--- src/rtl/conv_pkg.sv ---
// Shared constants and types for the conv feature-stream blocks.
package conv_pkg;

  localparam int unsigned FEATURE_WIDTH_DEFAULT = 16;
  localparam int unsigned FEATURE_DEPTH_DEFAULT = 6;
  localparam int unsigned MAP_SIZE_DEFAULT      = 784;

  typedef logic [FEATURE_WIDTH_DEFAULT-1:0] feature_t;

  typedef enum logic {
    COLLECT   = 1'b0,
    FULL_WAIT = 1'b1
  } deser_state_t;

endpackage

--- src/rtl/feature_map_deserializer_if.sv ---
// Serial-in / parallel-out bus of the feature map deserializer.
// FEATURE_DESER_ALIGN_CHECK_EN adds the alignment-error status signals.
interface feature_map_deserializer_if
  import conv_pkg::*;
#(
  parameter int unsigned FEATURE_WIDTH = FEATURE_WIDTH_DEFAULT,
  parameter int unsigned FEATURE_DEPTH = FEATURE_DEPTH_DEFAULT
);
  logic                                         i_feature_valid;
  logic [FEATURE_WIDTH-1:0]                     i_feature;
  logic                                         i_sof;
  logic                                         o_feature_ready;
  logic                                         o_features_valid;
  logic [FEATURE_DEPTH-1:0][FEATURE_WIDTH-1:0]  o_features;
  logic                                         i_features_ready;
  logic                                         o_map_done;
`ifdef FEATURE_DESER_ALIGN_CHECK_EN
  logic                                         o_align_err;
  logic [7:0]                                   o_align_err_cnt;
`endif

  modport master (
    output i_feature_valid, i_feature, i_sof, i_features_ready,
    input  o_feature_ready, o_features_valid, o_features, o_map_done
`ifdef FEATURE_DESER_ALIGN_CHECK_EN
    , input o_align_err, o_align_err_cnt
`endif
  );

  modport slave (
    input  i_feature_valid, i_feature, i_sof, i_features_ready,
    output o_feature_ready, o_features_valid, o_features, o_map_done
`ifdef FEATURE_DESER_ALIGN_CHECK_EN
    , output o_align_err, o_align_err_cnt
`endif
  );
endinterface

--- src/rtl/feature_group_reg.sv ---
// Output holding register: presents one parallel group until downstream takes it.
module feature_group_reg #(
  parameter int unsigned FEATURE_WIDTH = 16,
  parameter int unsigned FEATURE_DEPTH = 6
) (
  input  logic                                        i_clk,
  input  logic                                        i_rst_n,
  input  logic                                        i_load,
  input  logic [FEATURE_DEPTH-1:0][FEATURE_WIDTH-1:0] i_load_data,
  input  logic                                        i_ready,
  output logic                                        o_valid,
  output logic [FEATURE_DEPTH-1:0][FEATURE_WIDTH-1:0] o_data
);

  logic                                        valid_q;
  logic [FEATURE_DEPTH-1:0][FEATURE_WIDTH-1:0] data_q;

  // Data is only ever overwritten by a load, so it holds after draining.
  always_ff @(posedge i_clk or negedge i_rst_n) begin
    if (!i_rst_n) begin
      valid_q <= 1'b0;
      data_q  <= '0;
    end else begin
      if (i_load) begin
        valid_q <= 1'b1;
        data_q  <= i_load_data;
      end else if (valid_q && i_ready) begin
        valid_q <= 1'b0;
      end
    end
  end

  assign o_valid = valid_q;
  assign o_data  = data_q;

endmodule

--- src/rtl/feature_map_deserializer.sv ---
// Reassembles serial feature words into FEATURE_DEPTH-wide groups, double-buffered.
// Optional FEATURE_DESER_ALIGN_CHECK_EN adds i_sof alignment error reporting.
module feature_map_deserializer
  import conv_pkg::*;
#(
  parameter int unsigned FEATURE_WIDTH = FEATURE_WIDTH_DEFAULT,
  parameter int unsigned FEATURE_DEPTH = FEATURE_DEPTH_DEFAULT,
  parameter int unsigned MAP_SIZE      = MAP_SIZE_DEFAULT
) (
  input logic                       i_clk,
  input logic                       i_rst_n,
  feature_map_deserializer_if.slave bus
);

  localparam int unsigned CW = (FEATURE_DEPTH > 1) ? $clog2(FEATURE_DEPTH) : 1;
  localparam int unsigned PW = (MAP_SIZE > 1) ? $clog2(MAP_SIZE) : 1;
  localparam logic [CW-1:0] LAST_CHAN = CW'(FEATURE_DEPTH - 1);
  localparam logic [PW-1:0] LAST_POS  = PW'(MAP_SIZE - 1);

  deser_state_t                                state_q, state_d;
  logic                                        ready_q;
  logic [CW-1:0]                               chan_q;
  logic [CW-1:0]                               wr_idx;
  logic [FEATURE_DEPTH-1:0][FEATURE_WIDTH-1:0] slot_q;
  logic [PW-1:0]                               pos_q;

  logic                                        in_xfer, out_xfer, last_word;
  logic                                        grp_load, grp_valid;
  logic [FEATURE_DEPTH-1:0][FEATURE_WIDTH-1:0] grp_data, grp_q;

  assign in_xfer   = bus.i_feature_valid && ready_q;
  assign out_xfer  = grp_valid && bus.i_features_ready;
  assign wr_idx    = bus.i_sof ? '0 : chan_q;
  assign last_word = in_xfer && (wr_idx == LAST_CHAN);

  always_comb begin
    state_d  = state_q;
    grp_load = 1'b0;
    grp_data = slot_q;
    case (state_q)
      COLLECT: begin
        // The last word bypasses the collect buffer straight into the output register.
        grp_data[FEATURE_DEPTH-1] = bus.i_feature;
        if (last_word) begin
          if (!grp_valid || out_xfer) grp_load = 1'b1;
          else                        state_d  = FULL_WAIT;
        end
      end
      FULL_WAIT: begin
        if (out_xfer) begin
          grp_load = 1'b1;
          state_d  = COLLECT;
        end
      end
      default: state_d = COLLECT;
    endcase
  end

  // Ready drops with entry to FULL_WAIT but rises only one cycle after leaving it.
  always_ff @(posedge i_clk or negedge i_rst_n) begin
    if (!i_rst_n) begin
      state_q <= COLLECT;
      ready_q <= 1'b1;
      chan_q  <= '0;
      slot_q  <= '0;
      pos_q   <= '0;
    end else begin
      state_q <= state_d;
      ready_q <= (state_d == COLLECT) && (state_q == COLLECT);
      if (in_xfer) begin
        slot_q[wr_idx] <= bus.i_feature;
        chan_q         <= last_word ? '0 : wr_idx + 1'b1;
      end
      if (out_xfer) pos_q <= (pos_q == LAST_POS) ? '0 : pos_q + 1'b1;
    end
  end

  feature_group_reg #(
    .FEATURE_WIDTH (FEATURE_WIDTH),
    .FEATURE_DEPTH (FEATURE_DEPTH)
  ) u_group_reg (
    .i_clk       (i_clk),
    .i_rst_n     (i_rst_n),
    .i_load      (grp_load),
    .i_load_data (grp_data),
    .i_ready     (bus.i_features_ready),
    .o_valid     (grp_valid),
    .o_data      (grp_q)
  );

  assign bus.o_feature_ready  = ready_q;
  assign bus.o_features_valid = grp_valid;
  assign bus.o_features       = grp_q;
  assign bus.o_map_done       = out_xfer && (pos_q == LAST_POS);

`ifdef FEATURE_DESER_ALIGN_CHECK_EN
  logic       sof_seen_q, align_err_q, align_hit;
  logic [7:0] align_cnt_q;

  assign align_hit = in_xfer &&
                     ((bus.i_sof && (chan_q != '0)) ||
                      (!bus.i_sof && (chan_q == '0) && sof_seen_q));

  always_ff @(posedge i_clk or negedge i_rst_n) begin
    if (!i_rst_n) begin
      sof_seen_q  <= 1'b0;
      align_err_q <= 1'b0;
      align_cnt_q <= '0;
    end else begin
      if (in_xfer && bus.i_sof) sof_seen_q <= 1'b1;
      align_err_q <= align_hit;
      if (align_hit && (align_cnt_q != '1)) align_cnt_q <= align_cnt_q + 1'b1;
    end
  end

  assign bus.o_align_err     = align_err_q;
  assign bus.o_align_err_cnt = align_cnt_q;
`else
`endif

endmodule
--- src/flat_wrapper.sv ---
// flat-port wrapper written by rule: the top's interface ports become plain ports
module feature_map_deserializer_flat import conv_pkg::*;
#(
  parameter int unsigned FEATURE_WIDTH = FEATURE_WIDTH_DEFAULT,
  parameter int unsigned FEATURE_DEPTH = FEATURE_DEPTH_DEFAULT,
  parameter int unsigned MAP_SIZE      = MAP_SIZE_DEFAULT
)
  (i_clk, i_rst_n, bus_i_feature_valid, bus_i_feature, bus_i_sof, bus_i_features_ready, bus_o_feature_ready, bus_o_features_valid, bus_o_features, bus_o_map_done);
  feature_map_deserializer_if #(.FEATURE_WIDTH(FEATURE_WIDTH), .FEATURE_DEPTH(FEATURE_DEPTH)) bus_i ();
  input logic i_clk;
  input logic i_rst_n;
  input wire logic [$bits(bus_i.i_feature_valid)-1:0] bus_i_feature_valid;
  input wire logic [$bits(bus_i.i_feature)-1:0] bus_i_feature;
  input wire logic [$bits(bus_i.i_sof)-1:0] bus_i_sof;
  input wire logic [$bits(bus_i.i_features_ready)-1:0] bus_i_features_ready;
  output wire logic [$bits(bus_i.o_feature_ready)-1:0] bus_o_feature_ready;
  output wire logic [$bits(bus_i.o_features_valid)-1:0] bus_o_features_valid;
  output wire logic [$bits(bus_i.o_features)-1:0] bus_o_features;
  output wire logic [$bits(bus_i.o_map_done)-1:0] bus_o_map_done;
  assign bus_i.i_feature_valid = bus_i_feature_valid;
  assign bus_i.i_feature = bus_i_feature;
  assign bus_i.i_sof = bus_i_sof;
  assign bus_i.i_features_ready = bus_i_features_ready;
  assign bus_o_feature_ready = bus_i.o_feature_ready;
  assign bus_o_features_valid = bus_i.o_features_valid;
  assign bus_o_features = bus_i.o_features;
  assign bus_o_map_done = bus_i.o_map_done;
  feature_map_deserializer #(.FEATURE_WIDTH(FEATURE_WIDTH), .FEATURE_DEPTH(FEATURE_DEPTH), .MAP_SIZE(MAP_SIZE)) u_core (.i_clk(i_clk), .i_rst_n(i_rst_n), .bus(bus_i));
endmodule
--- config.mk ---
export PLATFORM = asap7
export DESIGN_NAME = feature_map_deserializer_flat
export DESIGN_NICKNAME = d
export VERILOG_FILES = /design/src/rtl/conv_pkg.sv /design/src/rtl/feature_map_deserializer_if.sv /design/src/rtl/feature_group_reg.sv /design/src/rtl/feature_map_deserializer.sv /design/src/flat_wrapper.sv
export SDC_FILE = /design/constraint.sdc
export NUM_CORES = 1
export LEC_CHECK = 0
export BUFFER_PORTS_ARGS = -buffer_cell BUFx2_ASAP7_75t_R
export CAP_MARGIN = 25
export CORE_UTILIZATION = 44
export CORNER = WC
export DETAILED_ROUTE_END_ITERATION = 6
export SLEW_MARGIN = 20
export SYNTH_ARGS = -nofsm -noshare
export SYNTH_HDL_FRONTEND = slang
export SYNTH_SLANG_ARGS = --single-unit
--- constraint.sdc ---
# times in ps, capacitances in fF
create_clock -name i_clk -period 1120 [get_ports i_clk]
set_input_delay 112 -clock i_clk [delete_from_list [all_inputs] [get_ports i_clk]]
set_output_delay 112 -clock i_clk [all_outputs]
set_load 0.5 [all_outputs]
==> summary.txt <==
Place
  – Global placement routability congestion: around 0.55
  – DP Wirelength: 1960 um
  – Port bufs: around 120

Setup path
  – CP Class: register to register
  – Worst path buffer plus inverter count: 4
  – CP startpoint kind: register
  – Critical path fanouts, max: 48
  – RR Startpoint: u_core.chan_q[2]$_DFFE_PN0P_
  – CP dominant cell by count: BUFx16f
  – Worst Path Required: between 1000 and 1500 ps
  – Arrival time worst endpoint: 796 ps
  – CP delay by family, top: buffers and inverters
  – Critical Path, Cell by Cell: OR2x2, OR5x1, BUFx5, BUFx16f, BUFx16f, BUFx3, NAND3x1, AND3x1
  – CP max stage delay: about 120 ps
  – Crit path capture type: register
  – CP Launch Point: u_core.chan_q[2]$_DFFE_PN0P_
  – Reg2reg setup slack: about 430 ps
  – CP max-delay cell: DFFASRHQNx1

Cells and area
  – Filler Cells Inserted: between 1500 and 2000
  – Post-layout util: a little over half
  – Antenna cell count: 0
  – Share of layout cells above drive strength 1: 32.4%
  – Area Overhead vs Synth: 17.4%
  – NumNets Final: between 1000 and 1500

Logic synthesis
  – Sequential-to-total area share from yosys stat: about half
  – Mapped Cells: 962
  – Avg Cell Area, Syn: approximately 0.16 sq um
  – Main synth FF type: DFFASRHQNx1
  – Synth cell types: 27
  – Synth warn: 1
  – Synth async-reset ratio: between 90% and 100%
  – Flops & latches, synth: 208
  – Synth Cell Area: 152 sq um

Die
  – Initial Util: 44.7%
  – Floorplan core area: 340 sq um
  – DIE AREA: roughly 420 sq um
  – Die H: between 20 and 25 um
  – DIE WIDTH: 20.6 um
  – I/O pin count: 120
  – # rows: 68

Route
  – ANT nets after route: 0
  – DR vias/cell: 6.99
  – Pre-antenna DRT Iters: 3
  – DR vias: slightly below 10000
  – Iteration-0 DRC Markers: around 260
  – Routed wire per std cell: 2.26 um
  – Final wirelength: between 3000 and 4000 um
  – DRC viols: 0

Worst hold path
  – HP Class: input port to async pin

GRT
  – Largest net degree at the start of global routing: slightly above 90
  – Global-route M2 utilization: 22.1%
  – First-pass GRT wire length: between 4000 and 5000 um
  – M4 usage: 2.09%
  – Gr busiest metal: M2
  – Grt ovf: 0
  – GR Util M3: about 18%
  – Vias in the first global route: 8799
  – Tot GR Track Use: under 10%

Power
  – VDD IR max: about 1.3 mV
  – Ratio of total power to cell area: between 4000 and 5000 nW/um^2
  – P_leak: 1690 nW

Clocking
  – CTS tree: done
  – Reg clk slew, reported paths: between 20 and 25 ps
  – Post-CTS Setup Bufs: 0
  – Clk root buf: BUFx4
  – Clock Sinks: about 210
  – Clock Tree Buf Depth: 3
  – Worst-Skew Late Latency: around 150 ps
  – CTS H-tree lvls: 1
  – CTS buffer count: 28

Timing
  – Slew @ Worst Pin: approximately 250 ps
  – Period utilization: between 60% and 70%
  – Final hold viol count: 0
  – Tmin final: between 600 and 700 ps
  – Max_slew headroom: around 22%
  – Fmax: about 1.5 GHz
  – Final Skew: about 13 ps
  – Setup violators final: 0
  – Unrepaired setup endpoints after global routing: no
  – Final setup TNS: 0 ps
  – Max Slew Vio Count: 0

Run status
  – Status: completed

Flow run
  – # Max-Cap Violations: 0
metrics by stage:
stage / cell area (sq um) / hold WS (ps) / total power [mW] / std cells / setup slack (ps)
after floorplan: 161 / 69.2 / 0.576 / 1169 / 651
after global placement: 170 / 102 / 0.645 / 1362 / 421
after detailed placement: 170 / 102 / 0.648 / 1362 / 416
after CTS: 177 / 10.3 / 0.811 / 1413 / 454
after global routing: 179 / 5.00 / 0.841 / 1417 / 427
final: 179 / 5.55 / 0.810 / 1417 / 433
report_power, final:
group | internal, mW | switching [mW] | leakage (nW)
Combinational | 0.167 | 0.150 | 1020
Sequential | 0.289 | 0.0394 | 527
Clock | 0.101 | 0.0623 | 143
Total | 0.556 | 0.252 | 1690
Yosys cell counts (2+ instances only):
| library cell | instances | area (sq um) |
|---|---|---|
| OR4x1 | 20 | 2.04 |
| AND3x1 | 52 | 4.55 |
| OR5x1 | 4 | 0.467 |
| OA211x2 | 2 | 0.233 |
| AND5x1 | 3 | 0.350 |
| OA21x2 | 130 | 13.3 |
| AO21x1 | 52 | 4.55 |
| NOR2x1 | 22 | 1.92 |
| INVx1 | 190 | 8.31 |
| AND2x2 | 7 | 0.612 |
| OAI21x1 | 2 | 0.233 |
| DFFASRHQNx1 | 208 | 78.8 |
| OR2x2 | 2 | 0.175 |
| AOI21x1 | 18 | 2.10 |
| OR3x1 | 17 | 1.49 |
| BUFx3 | 3 | 0.262 |
| AND4x1 | 18 | 1.84 |
| AO211x2 | 80 | 18.7 |
| NAND3x1 | 16 | 2.57 |
| BUFx2 | 72 | 5.25 |
| NAND2x1 | 35 | 3.06 |
| XNOR2x2 | 2 | 0.321 |
| XOR2x2 | 3 | 0.481 |
worst paths after layout:
| kind | to | cells after the start |
|---|---|---|
| setup / recovery | u_core.u_group_reg.o_data[87]$_DFFE_PN0P_ | 8 |
| hold / removal | u_core.u_group_reg.o_data[10]$_DFFE_PN0P_ | 2 |
| setup reg to reg | u_core.u_group_reg.o_data[87]$_DFFE_PN0P_ | 8 |
| hold reg to reg | u_core.grp_data[22]$_DFFE_PN0P_ | 2 |
| max in group asynchronous | u_core.bus.o_feature_ready$_DFF_PN1_ | 3 |
| min in group i_clk | u_core.grp_data[15]$_DFFE_PN0P_ | 2 |
routing by layer:
| layer | share of wire (%) | wire length (um) | vias to the layer above |
|---|---|---|---|
| M1 | - | - | 3581 |
| M2 | 41 | 1310 | 5681 |
| M3 | 47 | 1520 | 535 |
| M4 | 8.5 | 272 | 113 |
| M5 | 3.3 | 106 | 0 |
| M6 | 0 | 0 | 0 |
| M7 | 0 | 0 | - |
timing repair:
action | in CTS | in global routing
hold buffers | 1 | 0
endpoints found under the hold margin | 21 | 0
gates resized for setup | 0 | 0
cells in the final DEF, fill, tap and decap left out, types with 3 or more instances in the layout:
master / n
AND5x1: 3
OR4x1: 20
NOR2x1: 22
BUFx5: 6
AND4x1: 18
NAND3x1: 16
INVx1: 189
BUFx2: 131
AND2x2: 7
BUFx8: 36
OR5x1: 4
TIEHIx1: 208
AOI21x1: 18
AO211x2: 80
NAND2x1: 35
OR3x1: 17
AO21x1: 51
BUFx3: 3
DFFASRHQNx1: 208
OA21x2: 130
XOR2x2: 3
BUFx10: 3
AND3x1: 52
BUFx4: 3
state kept, by name, indices dropped and copies added, names as in the netlist:
signal,flops
u_core.state_q,1
u_core.slot_q,16
u_core.grp_data,80
u_core.pos_q,10
u_core.u_group_reg.o_valid,1
u_core.u_group_reg.o_data,96
u_core.chan_q,3
u_core.bus.o_feature_ready,1
kinds of logic (layout without fill, tap and decap cells):
group           Yosys count  after routing  synth area share (%)
buf+inv                 265            377                  9.09
flops                   208            208                  51.8
compound gates          286            286                  25.9
other cells               1            208                0.0288
xor+xnor                  5              5                 0.527
simple gates            197            197                  12.6
final cells by class:
type                    instances  area, sq um  area share, %
clock inverters                 1        0.117         0.0653
inverters                     190         8.33           4.66
multi-input cells             488         59.4           33.2
tie cells                     208         9.10           5.09
clock buffers                  49         7.63           4.27
repair buffers                137         11.2           6.29
well taps                     136         3.97           2.22
flip-flops and latches        208         78.8           44.1
(Power assumes the default switching activity.)
